File: src/rtl/mnist_capture.sv
// mnist_capture: crops a square ROI from a grayscale camera stream, box-averages
// cells into a thresholded 32x32 bitmap. Optional feature macro: MNIST_CAP_AUTOTHRESH_EN.
module mnist_capture #(
  parameter int X0         = 192,
  parameter int Y0         = 112,
  parameter int SCALE_LOG2 = 3,
  parameter int THRESH     = 128
) (
  input  logic       clk_i,
  input  logic       rst_ni,
  input  logic       start_i,
  input  logic       vsync_i,
  input  logic       href_i,
  input  logic       pix_valid_i,
  input  logic [7:0] pix_gray_i,
  output logic [9:0] wr_addr_o,
  output logic       wr_data_o,
  output logic       wr_en_o,
  output logic       busy_o,
  output logic       done_o,
  output logic       frame_err_o
);

  localparam int S     = SCALE_LOG2;
  localparam int ROI   = 32 << S;
  localparam int ACC_W = 8 + 2 * S;
  localparam int REL_W = S + 5;

  localparam logic [11:0] X_LO = 12'(X0);
  localparam logic [11:0] X_HI = 12'(X0 + ROI);
  localparam logic [11:0] Y_LO = 12'(Y0);
  localparam logic [11:0] Y_HI = 12'(Y0 + ROI);

  typedef enum logic [1:0] {
    IDLE,
    WAIT_FRAME,
    CAPTURE
  } state_e;

  state_e state_q, state_d;

  logic             vsyncPrev_q;
  logic             hrefPrev_q;
  logic [11:0]      col_q, col_d;
  logic [11:0]      row_q, row_d;
  logic [10:0]      cellCnt_q, cellCnt_d;
  logic [ACC_W-1:0] acc_q [32];

  logic             wrEn_q, wrEn_d;
  logic             lastWr_q, lastWr_d;
  logic [9:0]       wrAddr_q, wrAddr_d;
  logic             wrData_q, wrData_d;
  logic             done_q, done_d;
  logic             frameErr_q, frameErr_d;

  logic             vsyncRise;
  logic             hrefFall;
  logic             pixFire;
  logic             roiHit;
  logic             cellLoad;
  logic             cellDone;
  logic             captureEnd;
  logic             abortFrame;
  logic [REL_W-1:0] relX, relY;
  logic [4:0]       cellX, cellY;
  logic [S-1:0]     subX, subY;
  logic [ACC_W-1:0] cellSum;
  logic [7:0]       cellAvg;
  logic [7:0]       activeThresh;
  logic [10:0]      cellCntInc;

  assign vsyncRise = vsync_i & ~vsyncPrev_q;
  assign hrefFall  = ~href_i & hrefPrev_q;
  assign pixFire   = pix_valid_i & href_i;

  assign roiHit = pixFire && (state_q == CAPTURE) &&
                  (col_q >= X_LO) && (col_q < X_HI) &&
                  (row_q >= Y_LO) && (row_q < Y_HI);

  // Offsets inside the ROI; only meaningful when roiHit is set.
  assign relX  = REL_W'(col_q - X_LO);
  assign relY  = REL_W'(row_q - Y_LO);
  assign cellX = 5'(relX >> S);
  assign cellY = 5'(relY >> S);
  assign subX  = relX[S-1:0];
  assign subY  = relY[S-1:0];

  assign cellLoad = roiHit && (subX == '0) && (subY == '0);
  assign cellDone = roiHit && (&subX) && (&subY);
  assign cellSum  = acc_q[cellX] + ACC_W'(pix_gray_i);
  assign cellAvg  = 8'(cellSum >> (2 * S));

  assign cellCntInc = cellCnt_q + 11'(cellDone);
  assign captureEnd = wrEn_q && lastWr_q;
  // A coincident final completion is not an abort: that frame is already whole.
  assign abortFrame = vsyncRise && (state_q == CAPTURE) && (cellCntInc != 11'd1024);

`ifdef MNIST_CAP_AUTOTHRESH_EN
  localparam int SUM_W = 24 + 2 * S;

  logic [SUM_W-1:0] sum_q, sum_d;
  logic [7:0]       thresh_q, thresh_d;

  always_comb begin
    sum_d    = sum_q;
    thresh_d = thresh_q;
    if (roiHit) begin
      sum_d = sum_q + SUM_W'(pix_gray_i);
    end
    if (vsyncRise) begin
      sum_d = '0;
    end
    if (captureEnd) begin
      thresh_d = 8'(sum_q >> (10 + 2 * S));
    end
  end

  always_ff @(posedge clk_i or negedge rst_ni) begin
    if (!rst_ni) begin
      sum_q    <= '0;
      thresh_q <= 8'(THRESH);
    end else begin
      sum_q    <= sum_d;
      thresh_q <= thresh_d;
    end
  end

  assign activeThresh = thresh_q;
`else
  assign activeThresh = 8'(THRESH);
`endif

  always_comb begin
    state_d = state_q;
    unique case (state_q)
      IDLE:       if (start_i)    state_d = WAIT_FRAME;
      WAIT_FRAME: if (vsyncRise)  state_d = CAPTURE;
      CAPTURE:    if (captureEnd) state_d = IDLE;
      default:                    state_d = IDLE;
    endcase
  end

  // vsync clearing is applied last so a coincident cell completion still writes.
  always_comb begin
    col_d     = col_q;
    row_d     = row_q;
    cellCnt_d = cellCnt_q;
    if (pixFire && (col_q != '1)) begin
      col_d = col_q + 12'd1;
    end
    if (hrefFall) begin
      col_d = '0;
      if (row_q != '1) begin
        row_d = row_q + 12'd1;
      end
    end
    if (cellDone) begin
      cellCnt_d = cellCntInc;
    end
    if (vsyncRise) begin
      col_d     = '0;
      row_d     = '0;
      cellCnt_d = '0;
    end
  end

  always_comb begin
    wrEn_d     = cellDone;
    lastWr_d   = cellDone && (cellCnt_q == 11'd1023);
    wrAddr_d   = wrAddr_q;
    wrData_d   = wrData_q;
    done_d     = captureEnd;
    frameErr_d = abortFrame;
    if (cellDone) begin
      wrAddr_d = {cellY, cellX};
      wrData_d = (cellAvg < activeThresh);
    end
  end

  always_ff @(posedge clk_i or negedge rst_ni) begin
    if (!rst_ni) begin
      state_q     <= IDLE;
      vsyncPrev_q <= 1'b0;
      hrefPrev_q  <= 1'b0;
      col_q       <= '0;
      row_q       <= '0;
      cellCnt_q   <= '0;
      wrEn_q      <= 1'b0;
      lastWr_q    <= 1'b0;
      wrAddr_q    <= '0;
      wrData_q    <= 1'b0;
      done_q      <= 1'b0;
      frameErr_q  <= 1'b0;
    end else begin
      state_q     <= state_d;
      vsyncPrev_q <= vsync_i;
      hrefPrev_q  <= href_i;
      col_q       <= col_d;
      row_q       <= row_d;
      cellCnt_q   <= cellCnt_d;
      wrEn_q      <= wrEn_d;
      lastWr_q    <= lastWr_d;
      wrAddr_q    <= wrAddr_d;
      wrData_q    <= wrData_d;
      done_q      <= done_d;
      frameErr_q  <= frameErr_d;
    end
  end

  // One running sum per cell column; a cell row reuses them once per band.
  always_ff @(posedge clk_i or negedge rst_ni) begin
    if (!rst_ni) begin
      for (int i = 0; i < 32; i++) begin
        acc_q[i] <= '0;
      end
    end else if (roiHit) begin
      acc_q[cellX] <= cellLoad ? ACC_W'(pix_gray_i) : cellSum;
    end
  end

  assign wr_addr_o   = wrAddr_q;
  assign wr_data_o   = wrData_q;
  assign wr_en_o     = wrEn_q;
  assign busy_o      = (state_q != IDLE);
  assign done_o      = done_q;
  assign frame_err_o = frameErr_q;

endmodule
File: config.mk
export PLATFORM = ihp-sg13g2
export DESIGN_NAME = mnist_capture
export DESIGN_NICKNAME = d
export VERILOG_FILES = /design/src/rtl/mnist_capture.sv
export SDC_FILE = /design/constraint.sdc
export NUM_CORES = 1
export LEC_CHECK = 0
export ABC_CLOCK_PERIOD_IN_PS = 3400
export BUFFER_PORTS_ARGS = -buffer_cell sg13g2_buf_1
export CORE_AREA = 18 18 356 359
export CTS_CLUSTER_SIZE = 6
export DETAILED_ROUTE_END_ITERATION = 10
export DIE_AREA = 0 0 374 377
export HOLD_SLACK_MARGIN = 0.02
export PLACE_DENSITY = 0.59
export SLEW_MARGIN = 20
export SYNTH_ARGS = -nofsm -noshare
export SYNTH_HDL_FRONTEND = slang
export SYNTH_SLANG_ARGS = --single-unit
File: constraint.sdc
create_clock -name clk_i -period 3.4 [get_ports clk_i]
set_input_delay 0.34 -clock clk_i [delete_from_list [all_inputs] [get_ports clk_i]]
set_output_delay 0.34 -clock clk_i [all_outputs]
set_load 0.02 [all_outputs]
==> flow_metrics.py, run 1 <==
metrics = {
    "status": {
        "run_status": "finished, violations left",
        "failed_checks": "fanout limit",
    },
    "place": {
        "dpl.hpwl_um": 78800,
        "dpl_cell_area_mm2": 0.0458,
        "pre_cts_slack_ns": -0.0420,
        "routabilityCongestion": 0.482,
        "port_buffers": 28,
    },
    "global_route": {
        "grt_overflow": 0,
        "track_usage_pct": 9.39,
        "grt_pass1_wl_um": 153000,
        "antenna_found_initial": 1,
        "grt_max_degree": 17,
        "grt_pass1_vias": 19724,
    },
    "pwr": {
        "p_sw_share_pct": 14.8,
        "pwr-share-seq_pct": 53.1,
        "clkPwrFrac_pct": 45.6,
        "p_leak_nw": 4230,
        "power.density_mw_per_mm2": 296,
        "ir_worst_vdd_mv": 3.98,
        "p_sw_mw": 2.23,
        "pwr-share-comb_pct": 1.3,
        "p_int_mw": 12.9,
    },
    "logic_synthesis": {
        "synth_compound_area_share_pct": 11.1,
        "synth_cell_types": 36,
        "yosys.area_share.simple_pct": 16.4,
        "synth.yosys.warnings": 1,
        "ys_ff_latch": 502,
        "avgSynthCellArea_um2": 18.3,
        "synth_area_leaders": "dfrbpq_1 (54%), nand2_1 (9.6%), o21ai_1 (9.0%)",
        "synth-xor-area-share_pct": 1.53,
        "seq_area_frac_synth_pct": 54.2,
        "synth_top_area_cell": "dfrbpq_1",
        "synthCells": 2483,
        "synth_comb_area_leader": "simple AND/OR/NAND/NOR gates",
        "synth_ff_type": "dfrbpq_1",
        "netlist.area_leader.share_pct": 54.2,
        "syn_area_mm2": 0.0454,
        "synth_nets": 2497,
        "synth_mux_area_share_pct": 9.98,
    },
    "clock_network": {
        "clk_path_buf_depth": 3,
        "clk_pin_slew_ns": 0.02,
        "numCtsBuffers": 101,
        "cts.sinks": 502,
        "clock_tree.root_cell": "buf_16",
        "cts_htree_levels": 4,
        "cts_tree": "done",
        "clk_latency_ns": 0.34,
    },
    "layout": {
        "register_area_mm2": 0.0246,
        "fin_util_pct": 45.0,
        "multi_input_area_mm2": 0.0177,
        "syn_to_final_growth_pct": 12.4,
        "final_area_mm2": 0.0510,
        "final_common_cell": "nand2_1",
        "final_cell_mix": "nand2_1 (603), dfrbpq_1 (502), o21ai_1 (449), buf_1 (349), nor2_1 (124)",
        "layout-drive-gt1-share_pct": 7.16,
        "layout.nets": 2754,
        "nFillCells": 6532,
        "num_antenna_cells": 0,
    },
    "floorplan": {
        "coreArea_mm2": 0.114,
        "die-width_um": 374,
        "taps": 0,
        "die_h_um": 377,
        "dieArea_mm2": 0.141,
        "start_util_pct": 40.0,
        "row_count": 89,
        "boundaryPins": 29,
    },
    "timing": {
        "finalWorstSetupSlack_ns": 0.223,
        "final-setup-viol-count": 0,
        "fmaxAchievable_mhz": 315,
        "final.period_utilization_pct": 93.4,
        "drv_fanout": 1,
        "drv_slew": 0,
        "timing.slew.headroom_pct": 70.7,
        "fin_crit_ns": 3.18,
        "tightest_slew_ns": 0.735,
        "hold_viol_final": 0,
        "fin_skew_ns": 0.00838,
    },
    "drt": {
        "final_antenna_net_count": 0,
        "post_drt_wl_per_cell_um": 37.6,
        "dr.first_iter.drc_count": 1141,
        "route.detailed.drc": 0,
        "route.vias.total": 19735,
        "routed_via_density": 7.17,
        "wl_um": 104000,
        "dr.pass1.iters": 6,
    },
    "worst_setup_path": {
        "critPathRequiredTime_ns": 3.61,
        "critPathKind": "flip-flop to flip-flop",
        "rr_worst_depth": 18,
        "critPathMaxFanout": 8,
        "cp-end-kind": "flip-flop",
        "worstPathArrival_ns": 3.39,
        "startpoint_type": "flip-flop",
    },
    "hold_path": {
        "hold_depth": 1,
        "hold_class": "primary input to flip-flop",
    },
    "flow_run": {
        "drv_cap": 0,
    },
}
[final cells by class]
class | instances | share of cell area [%]
clock buffer | 113 | 10.0
clock inverter | 1 | 0.0142
inverter | 36 | 0.387
multi-input combinational | 1674 | 34.7
sequential | 502 | 48.2
timing repair buffer | 425 | 6.70
[power groups by stage]
stage / clock, mW / combinational (mW) / sequential, mW
finish: 6.88 / 0.203 / 8.02
global route: 7.14 / 0.221 / 8.02
CTS: 6.89 / 0.203 / 8.02
detailed placement: 0 / 0.202 / 8.08
floorplan: 0 / 0.0681 / 8.08
global placement: 0 / 0.198 / 8.08
[logic make-up (layout without fill, tap and decap cells)]
kind of cell,count (synthesis),in the layout
flops,502,502
xor+xnor,48,48
buf+inv,307,575
compound gates,539,539
mux,144,144
simple gates,943,943
[worst max-delay path, stage by stage (launching register included)]
cell	delay (ns)
dfrbpq_1	0.27
buf_8	0.14
buf_2	0.17
buf_2	0.20
buf_1	0.14
mux4_1	0.18
mux2_1	0.17
a22oi_1	0.11
nand4_1	0.23
or2_1	0.18
a21o_1	0.13
o21ai_1	0.05
buf_2	0.14
nor4_2	0.08
o21ai_1	0.25
xnor2_1	0.15
buf_4	0.16
buf_1	0.19
o21ai_1	0.10
[worst paths after layout]
| kind | start | slack (ns) | end |
|---|---|---|---|
| hold reg to reg | lastWr_q | 0.27 | done_o |
| min in group asynchronous | rst_ni | 0.44 | acc_q[23] |
| setup reg to reg | col_q[4] | 0.22 | acc_q[13] |
| setup / recovery | col_q[4] | 0.22 | acc_q[13] |
| hold / removal | href_i | 0.11 | hrefPrev_q |
| max in group asynchronous | rst_ni | 1.96 | acc_q[236] |
[state kept, by name, indices dropped and copies added, names as in the netlist]
name         cells
acc_q          448
cellCnt_q       11
done_o           1
hrefPrev_q       1
state_q          2
vsyncPrev_q      1
wr_en_o          1
wr_data_o        1
frame_err_o      1
row_q           12
lastWr_q         1
wr_addr_o       10
col_q           12
[metrics by stage]
stage          setup TNS (ns)  hold slack [ns]  total power [mW]  std cells
3_5_place_dp           -0.591            0.262              8.28       2631
3_3_place_gp                0            0.263              8.28       2631
6_report                    0            0.105              15.1       2751
4_1_cts                     0           0.0343              15.1       2745
5_1_grt               -0.0133           0.0219              15.4       2751
2_1_floorplan               0            0.257              8.15       2483
[cell usage after synthesis (all sizes together) (30+ instances only)]
cell type and number:
dfrbpq 502, nor2 126, xnor2 30, nand3 65
o21ai 449, buf 271, nand4 31, nand2 603
a21oi 44, inv 36, mux4 96, mux2 48
and2 39
[routing by layer]
| metal | GRT usage (%) | vias up | routed length [um] |
|---|---|---|---|
| Metal5 | 0 | - | 124 |
| Metal4 | 0.370 | 18 | 4640 |
| Metal3 | 15.4 | 594 | 46700 |
| Metal2 | 22.4 | 9634 | 52000 |
| Metal1 | - | 9489 | - |
[repair_timing]
item | 4_1_cts | 5_1_grt
pin swaps | 0 | 2
hold endpoints to repair | 0 | 1
setup endpoints to repair | 34 | 177
hold buffers | 0 | 1
setup buffers | 0 | 5
cloned | 0 | 0
resized for setup | 2 | 4
No activity file was read; power rests on OpenSTA's default activity.
==> run 2: changes to the inputs <==
- ABC_CLOCK_PERIOD_IN_PS: 3400 -> 2700
- PLACE_DENSITY: 0.59 -> 0.62
- clock period: 3.4 -> 2.7 ns (I/O delays scaled with it)
==> run 2 against run 1 <==
- the run still ends with fanout limit unresolved
- first-iteration DRC count up 17%
- sequential share of layout area down 2.5 points
- power increased by 26%
- die area did not move
==> flow_metrics.py, run 2 (synthesis gave the netlist of run 1 again) <==
metrics = {
    "status": {
        "run_status": "finished, violations left",
        "failed_checks": "fanout limit",
    },
    "drt": {
        "dr.first_iter.drc_count": 1337,
        "dr.pass1.iters": 5,
        "route.vias.total": 20279,
        "route.detailed.drc": 0,
        "wl_um": 106000,
        "post_drt_wl_per_cell_um": 36.6,
        "routed_via_density": 6.99,
        "final_antenna_net_count": 0,
    },
    "worst_setup_path": {
        "crit-reg2reg-launch": "col_q[3]",
        "critPathMaxFanout": 8,
        "startpoint_type": "flip-flop",
        "cp-end-kind": "flip-flop",
        "slowest_delay_ns": 0.29,
        "path_cells": "buf_8 -> buf_16 -> mux2_1 -> nand3_1 -> nand4_1 -> a221oi_1 -> buf_1 -> nand3_1 -> a221oi_1 -> buf_2 -> nor4_2 -> o21ai_1 -> xnor2_1 -> buf_8 -> buf_16 -> o21ai_1",
        "critPathRequiredTime_ns": 2.89,
        "worstPathArrival_ns": 2.87,
        "worstSetupStartpoint": "col_q[3]",
        "critPathKind": "flip-flop to flip-flop",
        "slowest_stage": "a221oi_1",
    },
    "place": {
        "dpl_cell_area_mm2": 0.0478,
        "routabilityCongestion": 0.486,
        "dpl.hpwl_um": 81600,
        "pre_cts_slack_ns": -0.193,
        "port_buffers": 28,
        "dp.cells": 2751,
    },
    "pwr": {
        "p_int_mw": 16.2,
        "p_sw_share_pct": 14.8,
        "power.density_mw_per_mm2": 354,
        "pwr-share-comb_pct": 1.5,
        "p_leak_nw": 4120,
        "clkPwrFrac_pct": 45.5,
        "p_sw_mw": 2.82,
        "pwr-share-seq_pct": 53.0,
        "ir_worst_vdd_mv": 9.53,
    },
    "global_route": {
        "grt_max_degree": 17,
        "antenna_found_initial": 0,
        "grt_overflow": 0,
        "grt_pass1_vias": 20312,
        "track_usage_pct": 9.64,
        "grt_pass1_wl_um": 157000,
    },
    "timing": {
        "rsz0062_at_grt": "yes",
        "finalWorstSetupSlack_ns": 0.0188,
        "fin_skew_ns": 0.00906,
        "drv_fanout": 1,
        "drv_slew": 0,
        "timing.slew.headroom_pct": 74.7,
        "final.period_utilization_pct": 99.3,
        "tightest_slew_ns": 0.635,
        "hold_viol_final": 0,
        "fin_hold_ws_ns": 0.140,
        "fmaxAchievable_mhz": 373,
        "final-setup-viol-count": 0,
        "fin_crit_ns": 2.68,
    },
    "layout": {
        "top_regs": "acc_q: 448 flops, col_q: 12 flops, row_q: 12 flops",
        "largest_register_ffs": 448,
        "multi_input_area_mm2": 0.0177,
        "num_antenna_cells": 0,
        "nFillCells": 6384,
        "finalNonFillerCells": 2902,
        "layout-drive-gt1-share_pct": 11.5,
        "layout.nets": 2905,
        "fin_util_pct": 47.4,
        "register_area_mm2": 0.0246,
        "top_register": "acc_q",
        "final_area_mm2": 0.0539,
        "syn_to_final_growth_pct": 18.6,
        "final_common_cell": "nand2_1",
        "final_cell_mix": "nand2_1 (601), dfrbpq_1 (501), o21ai_1 (449), buf_1 (371), buf_16 (130)",
    },
    "hold_path": {
        "hold_class": "primary input to flip-flop",
        "holdCritStartpoint": "start_i",
    },
    "floorplan": {
        "boundaryPins": 29,
        "taps": 0,
        "start_util_pct": 40.0,
        "dieArea_mm2": 0.141,
        "coreArea_mm2": 0.114,
        "row_count": 89,
        "die-width_um": 374,
        "die_h_um": 377,
    },
    "clock_network": {
        "clk_path_buf_depth": 3,
        "clk_latency_ns": 0.34,
        "clock_tree.root_cell": "buf_16",
        "clk_pin_slew_ns": 0.02,
        "cts.sinks": 502,
        "numCtsBuffers": 101,
        "cts_tree": "done",
        "cts_htree_levels": 4,
    },
    "flow_run": {
        "drv_cap": 0,
    },
}
run 2: cell types whose count changed in the layout (fill, tap and decap cells not counted), moves of 3 or more:
cell | previous run | this run
buf_4 | 8 | 38
buf_16 | 113 | 130
buf_8 | 10 | 56
and2_2 | 0 | 3
buf_1 | 349 | 371
buf_2 | 57 | 92
and2_1 | 39 | 36
run 2: what timing repair did:
item,in CTS,in global routing
hold buffers,2,0
pin swaps,8,55
setup buffers,8,28
endpoints found under the setup margin,72,357
gates resized for setup,7,72
gates cloned,0,0
hold endpoints to repair,2,0
run 2: metal layers:
| metal | track usage (%) | wire length [um] | up-vias | part of all wire (%) |
|---|---|---|---|---|
| Metal3 | 15.9 | 48200 | 660 | 45 |
| Metal4 | 0.479 | 5460 | 10 | 5.1 |
| Metal5 | 0.00485 | 106 | - | 0.10 |
| Metal2 | 22.8 | 52500 | 9799 | 49 |
| Metal1 | - | - | 9810 | - |
run 2: power groups by stage:
stage          sequential, mW  combinational, mW  clock, mW
5_1_grt                  10.1              0.309       8.96
3_3_place_gp             10.2              0.264          0
2_1_floorplan            10.2             0.0856          0
3_5_place_dp             10.2              0.271          0
6_report                 10.1              0.284       8.67
4_1_cts                  10.1              0.275       8.68
run 2: cell type report:
| class | count | area share, % |
|---|---|---|
| Clock buffer | 113 | 9.52 |
| Clock inverter | 1 | 0.0135 |
| Inverter | 36 | 0.367 |
| Multi-Input combinational cell | 1674 | 32.9 |
| Sequential cell | 502 | 45.7 |
| Timing Repair Buffer | 576 | 11.5 |
run 2: worst paths after layout:
check / endpoint / slack (ns) / cells past startpoint
max: acc_q[293] / 0.02 / 16
min: state_q[0] / 0.14 / 3
max reg2reg: acc_q[293] / 0.02 / 16
min reg2reg: done_o / 0.27 / 1
max in group asynchronous: acc_q[184] / 1.40 / 5
min in group asynchronous: col_q[3] / 0.57 / 2
run 2: through the flow:
stage	TNS (ns)	total power [mW]
6_report	0	19.0
5_1_grt	-4.12	19.4
4_1_cts	-0.00223	19.1
3_5_place_dp	-3.10	10.4
3_3_place_gp	0	10.4
2_1_floorplan	0	10.3
run 2: critical path: cells and delay by family, from the launching register on:
family / cells / cell delay [ns]
buffers and inverters: 6 / 0.69
AND/OR/NAND/NOR: 4 / 0.46
XOR/XNOR: 1 / 0.16
AO/OA/AOI/OAI: 4 / 0.84
multiplexers: 1 / 0.16
flip-flops: 1 / 0.22
==> run 3: changes to the inputs <==
- SETUP_SLACK_MARGIN: unset -> 0.3
==> run 3 against run 2 <==
- the flow still finishes with violations (fanout limit)
- die area is the same
- sequential share of layout area shrank 1.8 points
- count of clock-buffer cells in the layout is the same
- critical endpoint unchanged
==> flow_metrics.py, run 3 (synthesis gave the netlist of run 1 again) <==
metrics = {
    "timing": {
        "fin_skew_ns": 0.00945,
        "timing.slew.headroom_pct": 83.6,
        "rsz0062_at_grt": "yes",
        "final.period_utilization_pct": 99.4,
        "tightest_slew_ns": 0.410,
        "fin_crit_ns": 2.68,
        "final-setup-viol-count": 0,
        "drv_slew": 0,
        "fin_hold_ws_ns": 0.142,
        "fmaxAchievable_mhz": 373,
        "hold_viol_final": 0,
        "drv_fanout": 1,
    },
    "layout": {
        "largest_register_ffs": 448,
        "top_register": "acc_q",
        "final_common_cell": "nand2_1",
        "syn_to_final_growth_pct": 23.6,
        "num_antenna_cells": 0,
        "layout-drive-gt1-share_pct": 16.2,
        "multi_input_area_mm2": 0.0181,
        "final_cell_mix": "nand2_1 (541), dfrbpq_1 (500), o21ai_1 (449), buf_1 (376), buf_16 (161)",
        "nFillCells": 6197,
        "register_area_mm2": 0.0246,
        "top_regs": "acc_q: 448 flops, col_q: 12 flops, row_q: 12 flops",
        "layout.nets": 2955,
    },
    "clock_network": {
        "clock_tree.root_cell": "buf_16",
        "clk_pin_slew_ns": 0.02,
        "cts_htree_levels": 4,
        "clk_path_buf_depth": 3,
        "numCtsBuffers": 101,
        "clk_latency_ns": 0.34,
        "cts.sinks": 502,
        "cts_tree": "done",
    },
    "floorplan": {
        "die_h_um": 377,
        "dieArea_mm2": 0.141,
        "taps": 0,
        "coreArea_mm2": 0.114,
        "start_util_pct": 40.0,
        "die-width_um": 374,
        "row_count": 89,
        "boundaryPins": 29,
    },
    "worst_setup_path": {
        "critPathRequiredTime_ns": 2.89,
        "worstSetupStartpoint": "col_q[3]",
        "worstPathArrival_ns": 2.87,
        "critPathKind": "flip-flop to flip-flop",
        "startpoint_type": "flip-flop",
        "cp-end-kind": "flip-flop",
        "crit-reg2reg-launch": "col_q[3]",
        "critPathMaxFanout": 8,
    },
    "pwr": {
        "fin_total_pwr_mw": 19.1,
        "ir_worst_vdd_mv": 9.54,
        "power.density_mw_per_mm2": 341,
        "p_leak_nw": 4030,
    },
    "global_route": {
        "grt_pass1_wl_um": 160000,
        "grt_max_degree": 17,
        "antenna_found_initial": 0,
        "grt_pass1_vias": 20691,
        "grt_overflow": 0,
        "track_usage_pct": 9.84,
    },
    "drt": {
        "wl_um": 108000,
        "routed_via_density": 7.03,
        "dr.first_iter.drc_count": 1335,
        "post_drt_wl_per_cell_um": 36.7,
        "dr.pass1.iters": 5,
        "final_antenna_net_count": 0,
        "route.detailed.drc": 0,
        "route.vias.total": 20741,
    },
    "place": {
        "port_buffers": 28,
        "routabilityCongestion": 0.486,
        "dpl.hpwl_um": 81600,
    },
    "status": {
        "failed_checks": "fanout limit",
        "run_status": "finished, violations left",
    },
    "flow_run": {
        "drv_cap": 0,
    },
    "hold_path": {
        "hold_class": "primary input to flip-flop",
        "holdCritStartpoint": "start_i",
    },
}
[run 3: layout make-up]
cell class                      instances  area share (%)
Sequential cell                       502            43.8
Clock inverter                          1          0.0129
Multi-Input combinational cell       1674            32.3
Inverter                               36           0.353
Clock buffer                          113            9.14
Timing Repair Buffer                  626            14.4
[run 3: through the flow]
| stage | area [um2] | setup slack, ns | utilization, % | cells | setup TNS [ns] |
|---|---|---|---|---|---|
| after floorplan | 45400 | 0.350 | - | 2483 | 0 |
| after global placement | 47800 | 0.00761 | 42.1 | 2750 | 0 |
| after detailed placement | 47800 | -0.193 | 42.1 | 2751 | -3.10 |
| after CTS | 55200 | 0.115 | 48.6 | 2923 | 0 |
| after global routing | 56100 | -0.0996 | 49.4 | 2952 | -5.94 |
| final | 56100 | 0.0160 | 49.4 | 2952 | 0 |
[run 3: routing by layer]
layer | global-route usage, % | vias to the layer above | wire (um)
Metal1 | - | 9918 | -
Metal5 | 0.00485 | - | 161
Metal3 | 16.0 | 778 | 48300
Metal4 | 0.682 | 21 | 7150
Metal2 | 23.3 | 10024 | 52800
[run 3: power breakdown]
group,internal [mW],total (mW),switching [mW]
combinational,0.125,0.340,0.215
sequential,10.1,10.1,0.0110
clock,6.06,8.67,2.61
total,16.3,19.1,2.84
[run 3: critical path, stage by stage, from the launching register on]
cell	delay [ns]
dfrbpq_2	0.22
buf_8	0.10
buf_16	0.07
buf_8	0.08
buf_8	0.08
mux4_1	0.16
or2_1	0.16
a221oi_1	0.23
nor3_2	0.09
or4_1	0.23
a221oi_1	0.18
buf_2	0.13
nor4_2	0.06
o21ai_1	0.24
xnor2_1	0.16
buf_8	0.14
buf_16	0.09
o21ai_1	0.10
[run 3: final timing paths]
| kind | slack (ns) | end | cells past startpoint |
|---|---|---|---|
| min in group asynchronous | 0.56 | acc_q[278] | 2 |
| worst min register to register | 0.27 | done_o | 1 |
| worst min-delay path | 0.14 | state_q[0] | 3 |
| max in group asynchronous | 1.42 | acc_q[171] | 5 |
| worst max-delay path | 0.02 | acc_q[293] | 17 |
| worst max register to register | 0.02 | acc_q[293] | 17 |
[run 3: what timing repair did]
item,4_1_cts,5_1_grt
endpoints found under the hold margin,2,0
hold buffers,2,0
gates resized for setup,220,83
setup buffers,56,29
setup endpoints to repair,425,414
pin swaps,211,96
